**src/rtl/prescale_timer_if.sv**
```systemverilog
// Signal bundle for prescale_timer: count-control inputs from the
// surrounding logic and the timer's registered status outputs.
interface prescale_timer_if #(
    parameter int WIDTH = 8
) ();
    logic             enable;
    logic             tick_in;
    logic [WIDTH-1:0] divisor;
    logic             load;
    logic             oneshot;
    logic             start;
    logic             tick;
    logic [WIDTH-1:0] count;
    logic             busy;
    logic [WIDTH-1:0] div_active;

    // The controlling side drives the strobes and the divisor.
    modport master (
        output enable, tick_in, divisor, load, oneshot, start,
        input  tick, count, busy, div_active
    );

    // The timer itself.
    modport slave (
        input  enable, tick_in, divisor, load, oneshot, start,
        output tick, count, busy, div_active
    );
endinterface

```
**src/rtl/prescale_timer.sv**
```systemverilog
// Programmable prescaler / timer with periodic and one-shot modes.
// The count advances on enable & tick_in while running and wraps at
// div_active-1 (a divisor of 0 means 2^WIDTH). A divisor loaded while
// running is held pending and takes effect at the next wrap, so the
// period already in progress always completes.
module prescale_timer #(
    parameter int WIDTH = 8
) (
    input  logic            clk,
    input  logic            reset,
    prescale_timer_if.slave bus
);
    typedef enum logic {
        IDLE = 1'b0,
        RUN  = 1'b1
    } state_t;

    state_t           state_reg, state_next;
    logic             mode_reg, mode_next;
    logic [WIDTH-1:0] count_reg, count_next;
    logic [WIDTH-1:0] div_reg, div_next;
    logic [WIDTH-1:0] pend_val_reg, pend_val_next;
    logic             pend_reg, pend_next;
    logic             tick_reg, tick_next;
    logic             busy_reg;

    logic             advance;
    logic             wrap;
    logic [WIDTH-1:0] term_count;

    // Modulo subtraction maps divisor 0 onto a terminal count of all ones.
    assign term_count = div_reg - WIDTH'(1);
    assign advance    = (state_reg == RUN) && bus.enable && bus.tick_in;
    assign wrap       = advance && (count_reg == term_count);

    // State register.
    always_ff @(posedge clk) begin
        if (reset) begin
            state_reg <= IDLE;
        end else begin
            state_reg <= state_next;
        end
    end

    // Next-state, count, divisor and pending-reload decisions.
    always_comb begin
        state_next    = state_reg;
        mode_next     = mode_reg;
        count_next    = count_reg;
        div_next      = div_reg;
        pend_val_next = pend_val_reg;
        pend_next     = pend_reg;
        tick_next     = wrap;

        unique case (state_reg)
            IDLE: begin
                // Nothing is counting, so a new divisor applies at once.
                if (bus.load) begin
                    div_next   = bus.divisor;
                    count_next = '0;
                    pend_next  = 1'b0;
                end
                if (bus.oneshot ? bus.start : bus.enable) begin
                    state_next = RUN;
                    mode_next  = bus.oneshot;
                end
            end
            RUN: begin
                if (wrap) begin
                    count_next = '0;
                    // A load landing on the wrap edge wins over any older
                    // pending value, which is discarded.
                    if (bus.load) begin
                        div_next = bus.divisor;
                    end else if (pend_reg) begin
                        div_next = pend_val_reg;
                    end
                    pend_next = 1'b0;
                    if (mode_reg) begin
                        state_next = IDLE;
                    end
                end else begin
                    if (advance) begin
                        count_next = count_reg + WIDTH'(1);
                    end
                    if (bus.load) begin
                        pend_val_next = bus.divisor;
                        pend_next     = 1'b1;
                    end
                end
                // Periodic runs stop when enable drops; one-shot runs only pause.
                if (!mode_reg && !bus.enable) begin
                    state_next = IDLE;
                end
            end
            default: state_next = IDLE;
        endcase
    end

    // Datapath and output registers.
    always_ff @(posedge clk) begin
        if (reset) begin
            mode_reg     <= 1'b0;
            count_reg    <= '0;
            div_reg      <= '0;
            pend_val_reg <= '0;
            pend_reg     <= 1'b0;
            tick_reg     <= 1'b0;
            busy_reg     <= 1'b0;
        end else begin
            mode_reg     <= mode_next;
            count_reg    <= count_next;
            div_reg      <= div_next;
            pend_val_reg <= pend_val_next;
            pend_reg     <= pend_next;
            tick_reg     <= tick_next;
            busy_reg     <= (state_next == RUN);
        end
    end

    assign bus.tick       = tick_reg;
    assign bus.count      = count_reg;
    assign bus.busy       = busy_reg;
    assign bus.div_active = div_reg;
endmodule

```
**src/flat_wrapper.sv**
```systemverilog
// flat-port wrapper written by rule: the top's interface ports become plain ports
module prescale_timer_flat 
#(
    parameter int WIDTH = 8
)
  (clk, reset, bus_enable, bus_tick_in, bus_divisor, bus_load, bus_oneshot, bus_start, bus_tick, bus_count, bus_busy, bus_div_active);
  prescale_timer_if #(.WIDTH(WIDTH)) bus_i ();
  input  logic clk;
  input  logic reset;
  input wire logic [$bits(bus_i.enable)-1:0] bus_enable;
  input wire logic [$bits(bus_i.tick_in)-1:0] bus_tick_in;
  input wire logic [$bits(bus_i.divisor)-1:0] bus_divisor;
  input wire logic [$bits(bus_i.load)-1:0] bus_load;
  input wire logic [$bits(bus_i.oneshot)-1:0] bus_oneshot;
  input wire logic [$bits(bus_i.start)-1:0] bus_start;
  output wire logic [$bits(bus_i.tick)-1:0] bus_tick;
  output wire logic [$bits(bus_i.count)-1:0] bus_count;
  output wire logic [$bits(bus_i.busy)-1:0] bus_busy;
  output wire logic [$bits(bus_i.div_active)-1:0] bus_div_active;
  assign bus_i.enable = bus_enable;
  assign bus_i.tick_in = bus_tick_in;
  assign bus_i.divisor = bus_divisor;
  assign bus_i.load = bus_load;
  assign bus_i.oneshot = bus_oneshot;
  assign bus_i.start = bus_start;
  assign bus_tick = bus_i.tick;
  assign bus_count = bus_i.count;
  assign bus_busy = bus_i.busy;
  assign bus_div_active = bus_i.div_active;
  prescale_timer #(.WIDTH(WIDTH)) u_core (.clk(clk), .reset(reset), .bus(bus_i));
endmodule
```
**config.mk**
```make
export PLATFORM = ihp-sg13g2
export DESIGN_NAME = prescale_timer_flat
export DESIGN_NICKNAME = d
export VERILOG_FILES = /design/src/rtl/prescale_timer_if.sv /design/src/rtl/prescale_timer.sv /design/src/flat_wrapper.sv
export SDC_FILE = /design/constraint.sdc
export NUM_CORES = 1
export LEC_CHECK = 0
export ABC_AREA = 1
export BUFFER_PORTS_ARGS = -buffer_cell sg13g2_buf_2
export CORE_MARGIN = 20
export CORE_UTILIZATION = 39
export DETAILED_ROUTE_END_ITERATION = 12
export GPL_ROUTABILITY_DRIVEN = 1
export PLACE_DENSITY = 0.6
export SLEW_MARGIN = 20
export SYNTH_ARGS = -nofsm -noshare
export SYNTH_HDL_FRONTEND = slang
export SYNTH_SLANG_ARGS = --single-unit
```
**constraint.sdc**
```tcl
create_clock -name clk -period 1.85 [get_ports clk]
set_input_delay 0.185 -clock clk [delete_from_list [all_inputs] [get_ports clk]]
set_output_delay 0.185 -clock clk [all_outputs]
set_load 0.05 [all_outputs]
```
==> flow_summary.ini, run 1 <==
[timing]
finClkSkew_ns = 0.00336
rsz0062_at_grt = no
tightest_slew_ns = 0.209
drv_fanout = 0
finalSetupTns_ns = 0
whs_ns = 0.158
period_needed_ns = 1.58
fmax_mhz = 634
slew_viol_final = 0
relSlewSlack_pct = 91.7
period_share_pct = 85.3
hold_viol = 0
final-setup-viol-count = 0

[worst_setup_path]
crit_fanout = 7
slowest_stage = dfrbpq_1
crit_cells = 12
reg2regPathDepth = 12
path_cells = nor2_2 > nand3_1 > nor2_2 > nand2_2 > nand2_2 > xnor2_1 > nor2_1 > nand2_2 > nand2_2 > buf_1 > nand3_1 > nor2b_1
path_common_cell = nand2_2
worst-path-buf-inv = 1
path_class = reg2reg
worst_setup_path_start_kind = flip-flop
r2r_start = u_core.bus.div_active[1]
worstPathArrival_ns = 1.67
end_kind = flip-flop
crit_family = simple AND/OR/NAND/NOR gates
cp_slowest_stage_delay_ns = 0.24
crit_required_ns = 1.94
startpoint = u_core.bus.div_active[1]

[yosys]
synth_flop_cell = dfrbpq_1
synth.avg_cell_area_sq_um = 13.0
ys_top_cells_by_count = nand2_1 (62), inv_1 (30), dfrbpq_1 (28), nor2_1 (27), nand3_1 (14)
netlist.area_leader.share_pct = 43.9
ys_types = 22
synthCells = 240
yosysSeqAreaShare_pct = 43.9
synth.cell_area_sq_um = 3120
ys_warn_count = 1
yosysMostFrequentCell = nand2_1
yosys.area.top_type = dfrbpq_1
synth_area_leaders = dfrbpq_1 (44%), nand2_1 (14%), nor2_1 (6.3%)
synth-seq-cells = 28

[detailed_routing]
vias = 1547
wl_per_cell_um = 18.8
vias_per_cell = 5.04
wirelength_um = 5760
dr.pass1.iters = 4
drt_iter0_drc = 50
postRouteAntennaNets = 0
drc = 0

[pwr]
vdd_drop_max_mv = 1.73
power.density_nw_per_um2 = 360
total_power_w = 0.00133
power_leakage_nw = 235

[floorplan]
start_util_pct = 42.1
core_area_sq_um = 7420
die-height_um = 129
io_pins = 33
fp.dieW_um = 129
n_tap_cell = 0
placementRows = 22
floorplan.die_area_sq_um = 16800

[layout]
final_net_count = 324
antennaDiodeCount = 0
drive_above_1_share_pct = 14.7
final_util_pct = 49.6
syn_to_final_growth_pct = 18.0

[worst_hold_path]
hp-class = in2reg
worstHoldStart = reset
min_path_cells = 2

[clock_network]
cts.clk_slew.worst_paths_ns = 0.05
insertion_delay_ns = 0.20
cts_tree = built
htreeDepth = 2
cts_max_path_buffers = 2
post_cts.repair.setup_buffers = 0
cts_hold_buf = 0
cts_resized = 0
numClockSinks = 28
cts-root-buf = buf_4
cts_inserted_buffers = 5

[global_routing]
antenna_found_initial = 0
grt_pass1_wl_um = 9140
grt_max_degree = 9
track_usage_pct = 4.98
grt-ovfl-total = 0
grt_pass1_vias = 1601

[flow_run]
max-cap-violations = 0

[placed_design]
place_hpwl_um = 4710
portBuffers = 32
finalWeightedCongestion = 0.473

[outcome]
status = complete, no violations
-- placed cells by master (no fill, tap or decap) --
master / Yosys / final
a21o_1: 1 / 1
a21oi_1: 11 / 11
a221oi_1: 1 / 1
and3_1: 1 / 1
buf_1: 5 / 10
buf_2: 1 / 32
buf_4: 0 / 5
dfrbpq_1: 28 / 28
inv_1: 30 / 30
nand2_1: 62 / 62
nand2_2: 5 / 5
nand2b_1: 2 / 2
nand3_1: 14 / 14
nand4_1: 10 / 10
nor2_1: 27 / 27
nor2_2: 3 / 3
nor2b_1: 12 / 12
nor3_1: 3 / 3
o21ai_1: 13 / 13
tiehi: 1 / 28
xnor2_1: 7 / 7
xor2_1: 2 / 2
-- logic make-up after synthesis --
kind of cell / synth area share [%]
DFF: 43.9
other: 0.232
AOI/OAI and AO/OA: 7.84
xor gates and xnor gates: 4.18
and+or+nand+nor: 36.4
buffers and inverters: 7.44
-- where the power goes --
part | switching [W] | internal, W
Combinational | 0.000143 | 0.0000790
Sequential | 0.0000182 | 0.000859
Clock | 0.000128 | 0.000100
-- metal layers --
metal	share of wire, %	track usage, %	routed length, um	vias to the layer above
Metal5	0	0	0	-
Metal4	0.94	0.0288	54	0
Metal3	45	8.21	2590	10
Metal2	54	12.2	3110	648
Metal1	-	-	-	889
-- metrics by stage --
stage          cells  area (sq um)  worst slack (ns)
2_1_floorplan    267          3320             0.391
3_3_place_gp     302          3610             0.264
3_5_place_dp     302          3610             0.227
4_1_cts          307          3690             0.244
5_1_grt          307          3690            0.0750
6_report         307          3690             0.272
-- worst reg2reg max path, stage delays in order, from the launching register on --
cell	delay, ns
dfrbpq_1	0.24
nor2_2	0.09
nand3_1	0.16
nor2_2	0.08
nand2_2	0.08
nand2_2	0.04
xnor2_1	0.06
nor2_1	0.16
nand2_2	0.14
nand2_2	0.11
buf_1	0.14
nand3_1	0.09
nor2b_1	0.08
-- final cells by class --
cell class,instances,area [sq um]
Sequential cell,28,1370
Clock buffer,5,72.6
Timing Repair Buffer,42,363
Fill cell,494,3740
Tie cell,28,203
Multi-Input combinational cell,174,1510
Inverter,30,163
-- worst paths after layout --
check	slack [ns]	to
worst min register to register	0.31	u_core.pend_val_reg[3]
worst max register to register	0.27	u_core.bus.div_active[3]
worst max-delay path	0.27	u_core.bus.div_active[3]
worst min-delay path	0.16	u_core.state_reg
Power figures use the tool's default switching activity.
==> inputs of run 2 (changes only) <==
--- a/config.mk
+++ b/config.mk
@@ -8,10 +8,10 @@
 export ABC_AREA = 1
 export BUFFER_PORTS_ARGS = -buffer_cell sg13g2_buf_2
 export CORE_MARGIN = 20
-export CORE_UTILIZATION = 39
+export CORE_UTILIZATION = 50
 export DETAILED_ROUTE_END_ITERATION = 12
 export GPL_ROUTABILITY_DRIVEN = 1
-export PLACE_DENSITY = 0.6
+export PLACE_DENSITY = 0.74
 export SLEW_MARGIN = 20
 export SYNTH_ARGS = -nofsm -noshare
 export SYNTH_HDL_FRONTEND = slang
==> run 2 against run 1 <==
  * Global-route usage up 0.68 points
  * Worst setup slack worse by 0.096 ns
  * Clock-buffer cell count unchanged
  * Routed wire length down 2.6%
  * Largest cell class unchanged
  * Highest routed layer unchanged
==> flow_summary.ini, run 2 (same netlist as run 1, synthesis figures left out) <==
[global_routing]
grt_pass1_wl_um = 8910
grt-ovfl-total = 0
use_metal4_pct = 0
grtUsagemetal2_pct = 14.9
metal3_usage_pct = 8.59
antenna_found_initial = 0
grt.busiest_layer = Metal2
grt_pass1_vias = 1556
grt_max_degree = 9
track_usage_pct = 5.66

[floorplan]
fp.dieW_um = 119
core_area_sq_um = 5950
floorplan.die_area_sq_um = 14200
start_util_pct = 52.5
io_pins = 33
placementRows = 20
die-height_um = 119
n_tap_cell = 0

[timing]
slew_viol_final = 0
tightest_slew_ns = 0.215
hold_viol = 0
finalSetupTns_ns = 0
drv_fanout = 0
fmax_mhz = 598
period_needed_ns = 1.67
finClkSkew_ns = 0.00530
whs_ns = 0.164
rsz0062_at_grt = no
period_share_pct = 90.5
relSlewSlack_pct = 91.4
final-setup-viol-count = 0

[layout]
drive_above_1_share_pct = 14.7
multi_input_area_sq_um = 1510
layout_common_cells = nand2_1 (62), buf_2 (32), inv_1 (30)
final_util_pct = 61.8
regArea_sq_um = 1370
syn_to_final_growth_pct = 17.8
antennaDiodeCount = 0
final_net_count = 323
final_common_cell = nand2_1
fillerInstances = 355

[clock_network]
cts_max_path_buffers = 2
insertion_delay_ns = 0.19
cts_inserted_buffers = 5
cts-root-buf = buf_4
cts_hold_buf = 0
cts_resized = 0
post_cts.repair.setup_buffers = 0
htreeDepth = 2
cts.clk_slew.worst_paths_ns = 0.05
cts_tree = built
numClockSinks = 28

[placed_design]
portBuffers = 32
place_hpwl_um = 4520
finalWeightedCongestion = 0.483

[detailed_routing]
drc = 0
drt_iter0_drc = 63
postRouteAntennaNets = 0
wirelength_um = 5610
wl_per_cell_um = 18.3
vias_per_cell = 5.12
vias = 1566
dr.pass1.iters = 4

[worst_setup_path]
crit_fanout = 8
worstPathArrival_ns = 1.76
crit_required_ns = 1.94
path_class = reg2reg
worst_setup_path_start_kind = flip-flop
end_kind = flip-flop

[outcome]
status = complete, no violations

[worst_hold_path]
hp-class = in2reg

[pwr]
power_leakage_nw = 152
total_power_w = 0.00132
vdd_drop_max_mv = 2.61
power.density_nw_per_um2 = 360

[flow_run]
max-cap-violations = 0
## run 2: cell types whose count changed in the layout (fill, tap and decap cells not counted), sizes merged
cell  previous run  this run
buf             47        46
## run 2: area by class of cell
cell class	count	area share, %
clock buffers	5	1.97
inverters	30	4.44
multi-input cells	174	41.1
flip-flops and latches	28	37.3
tie cells	28	5.53
repair buffers	41	9.67
## run 2: critical path, stage by stage, from the launching register on
cell and delay, ns:
dfrbpq_1 0.28, and3_1 0.24, nand2_1 0.08, nor2b_1 0.06, nand2_1 0.06, nor2_1 0.06, nand2_1 0.05, nor2_1 0.13
nand2_2 0.13, nand2_2 0.08, buf_1 0.16, nand3_1 0.12, nor2b_1 0.10
## run 2: worst paths after layout
check	start	endpoint	slack (ns)	cells after the start
max reg2reg	u_core.state_reg	u_core.bus.div_active[1]	0.18	12
min reg2reg	u_core.pend_val_reg[3]	u_core.pend_val_reg[3]	0.31	2
max	u_core.state_reg	u_core.bus.div_active[1]	0.18	12
min	reset	u_core.bus.count[5]	0.16	2
## run 2: where the power goes
| group | internal, W | switching (W) |
|---|---|---|
| registers | 0.000859 | 0.0000208 |
| logic | 0.0000784 | 0.000142 |
| clock network | 0.000100 | 0.000123 |
## run 2: metal layers
metal | up-vias | wire length [um]
Metal1 | 884 | -
Metal5 | - | 0
Metal4 | 0 | 50
Metal3 | 10 | 2370
Metal2 | 672 | 3180
## run 2: metrics by stage
step	cells	setup WS (ns)	instance area, sq um
after global placement	301	0.209	3610
after detailed placement	301	0.156	3610
final	306	0.177	3680
after global routing	306	0.00774	3680
after floorplan	267	0.391	3320
after CTS	306	0.143	3680
==> inputs of run 3 (changes only) <==
--- a/config.mk
+++ b/config.mk
@@ -9,9 +9,10 @@
 export BUFFER_PORTS_ARGS = -buffer_cell sg13g2_buf_2
 export CORE_MARGIN = 20
 export CORE_UTILIZATION = 50
+export CTS_CLUSTER_SIZE = 5
 export DETAILED_ROUTE_END_ITERATION = 12
 export GPL_ROUTABILITY_DRIVEN = 1
-export PLACE_DENSITY = 0.74
+export PLACE_DENSITY = 0.77
 export SLEW_MARGIN = 20
 export SYNTH_ARGS = -nofsm -noshare
 export SYNTH_HDL_FRONTEND = slang
==> constraint.sdc (replaced) <==
create_clock -name clk -period 1.5 [get_ports clk]
set_input_delay 0.15 -clock clk [delete_from_list [all_inputs] [get_ports clk]]
set_output_delay 0.15 -clock clk [all_outputs]
set_load 0.05 [all_outputs]
==> run 3 against run 2 <==
  * Sequential power is 23% higher
  * Routed wire length is 3.9% higher
  * Die area unchanged
  * Non-clock buffer count rose by 16
  * Global-route usage is 0.10 points higher
  * Largest cell class unchanged
  * Clock power increased by 22%
  * Register-to-register slack got worse by 0.15 ns
  * Cell area rose by 4.3%
  * Combinational power grew 41%
  * Clock skew is essentially flat
  * Critical path type unchanged
  * Worst hold slack worse by 0.026 ns
  * First-iteration DRC count down 17%
==> flow_summary.ini, run 3 (same netlist as run 1, synthesis figures left out) <==
[outcome]
status = complete, no violations

[floorplan]
placementRows = 20
die-height_um = 119
start_util_pct = 52.5
io_pins = 33
n_tap_cell = 0
floorplan.die_area_sq_um = 14200
fp.dieW_um = 119
core_area_sq_um = 5950

[worst_setup_path]
path_cells = nor2_2 > nand3_1 > buf_4 > nor2_2 > nand2_2 > o21ai_1 > nand2_1 > nand2_2 > nand2_2 > nand2_2 > nand2_2 > nand2_1 > nand2_1 > nor2b_1
crit_fanout = 8
startpoint = u_core.bus.div_active[0]
end_kind = flip-flop
path_common_cell = nand2_2
worst_setup_path_start_kind = flip-flop
r2r-end = u_core.bus.div_active[1]
worstSetupEndpoint = u_core.bus.div_active[1]
r2r_start = u_core.bus.div_active[0]
crit_cells = 14
reg2regPathDepth = 14
rrSetupSlack_ns = 0.02
worstPathArrival_ns = 1.55
slowest_stage = dfrbpq_2
crit_required_ns = 1.58
cp_slowest_stage_delay_ns = 0.21
worst-path-buf-inv = 1
path_class = reg2reg
crit_family = simple AND/OR/NAND/NOR gates

[placed_design]
portBuffers = 32
finalWeightedCongestion = 0.480
place_ws_ns = 0.00310
place_hpwl_um = 4720
dp_cells = 306

[global_routing]
grt_max_degree = 9
grt_pass1_vias = 1605
grt-ovfl-total = 0
antenna_found_initial = 0
grt_pass1_wl_um = 9320
track_usage_pct = 5.76

[layout]
layout_common_cells = nand2_1 (58), buf_2 (34), inv_1 (29)
drive_above_1_share_pct = 18.3
antennaDiodeCount = 0
syn_to_final_growth_pct = 22.8
final_common_cell = nand2_1
final_net_count = 339
fin_cells = 322

[detailed_routing]
wl_per_cell_um = 18.1
drt_iter0_drc = 52
metal3WireLength_um = 2330
postRouteAntennaNets = 0
vias_per_cell = 5.15
drc = 0
wirelength_metal2_um = 3380
vias = 1658
wirelength_um = 5830
dr.pass1.iters = 4
dr_wl_metal4_um = 116

[clock_network]
cts_tree = built
cts_inserted_buffers = 5
insertion_delay_ns = 0.19
numClockSinks = 28
cts_hold_buf = 0
cts.clk_slew.worst_paths_ns = 0.05
cts_max_path_buffers = 2
cts-root-buf = buf_4
htreeDepth = 2

[pwr]
p_sw_w = 0.000364
clkPwrFrac_pct = 16.3
vdd_drop_max_mv = 8.90
power_frac_comb_pct = 18.7
p_int_w = 0.00130
seqPwrFrac_pct = 65.0
power.density_nw_per_um2 = 434
power.share.switching_pct = 21.8
power_leakage_nw = 144

[timing]
finalSetupTns_ns = 0
rsz0062_at_grt = yes
hold_viol = 0
slew_viol_final = 0
fmax_mhz = 677
relSlewSlack_pct = 92.1
period_needed_ns = 1.48
period_share_pct = 98.4
finClkSkew_ns = 0.00499
layout_setup_ws_ns = 0.0235
tightest_slew_ns = 0.199
drv_fanout = 0
final-setup-viol-count = 0

[worst_hold_path]
hp-class = in2reg

[flow_run]
max-cap-violations = 0
==> run 3: cell count changes in the layout (fill, tap and decap cells not counted), sizes merged <==
cell  change
buf      +16
==> run 3: power by group through the flow <==
| stage | combinational [W] | sequential, W | clock, W |
|---|---|---|---|
| floorplan | 0.000168 | 0.00113 | 0 |
| global placement | 0.000278 | 0.00109 | 0 |
| detailed placement | 0.000282 | 0.00110 | 0 |
| CTS | 0.000286 | 0.00108 | 0.000283 |
| global route | 0.000343 | 0.00109 | 0.000305 |
| finish | 0.000311 | 0.00108 | 0.000272 |
==> run 3: what timing repair did <==
action | in CTS | in global routing
setup buffers | 1 | 10
pin swaps | 0 | 4
setup endpoints to repair | 9 | 24
resized for setup | 1 | 10
==> run 3: how the worst min path moves through the flow <==
stage / slack, ns / from / endpoint / cells after the start
after detailed placement: 0.31 / u_core.pend_val_reg[4] / u_core.pend_val_reg[4] / 2
after floorplan: 0.20 / reset / u_core.bus.count[5] / 1
after global routing: 0.14 / reset / u_core.mode_reg / 2
after CTS: 0.13 / reset / u_core.state_reg / 2
after global placement: 0.30 / u_core.pend_val_reg[2] / u_core.pend_val_reg[2] / 2
final: 0.14 / reset / u_core.mode_reg / 2
==> run 3: layout make-up <==
type / count / area (sq um)
Clock buffer: 5 / 72.6
Fill cell: 340 / 2120
Sequential cell: 28 / 1380
Multi-Input combinational cell: 174 / 1530
Timing Repair Buffer: 57 / 483
Inverter: 30 / 165
Tie cell: 28 / 203
==> run 3: stage by stage <==
step | instance area [sq um] | util (%) | power [W] | hold slack [ns]
6_report | 3840 | 64.5 | 0.00167 | 0.138
5_1_grt | 3840 | 64.5 | 0.00173 | 0.137
4_1_cts | 3730 | 62.7 | 0.00165 | 0.131
3_5_place_dp | 3650 | 61.3 | 0.00138 | 0.310
3_3_place_gp | 3650 | 61.3 | 0.00137 | 0.301
2_1_floorplan | 3320 | - | 0.00130 | 0.203
==> run 3: routing by layer <==
metal | track usage (%) | vias up | share of wire (%)
Metal5 | 0 | - | 0
Metal4 | 0 | 0 | 2.0
Metal3 | 8.20 | 24 | 40
Metal2 | 15.9 | 715 | 58
Metal1 | - | 919 | -
==> run 3: worst reg2reg max path, delay by kind of cell (launching register included) <==
family                 cells  stage delay (ns)
AO/OA/AOI/OAI              1             0.10
flip-flops                 1             0.21
AND/OR/NAND/NOR           12             0.91
buffers and inverters      1             0.12
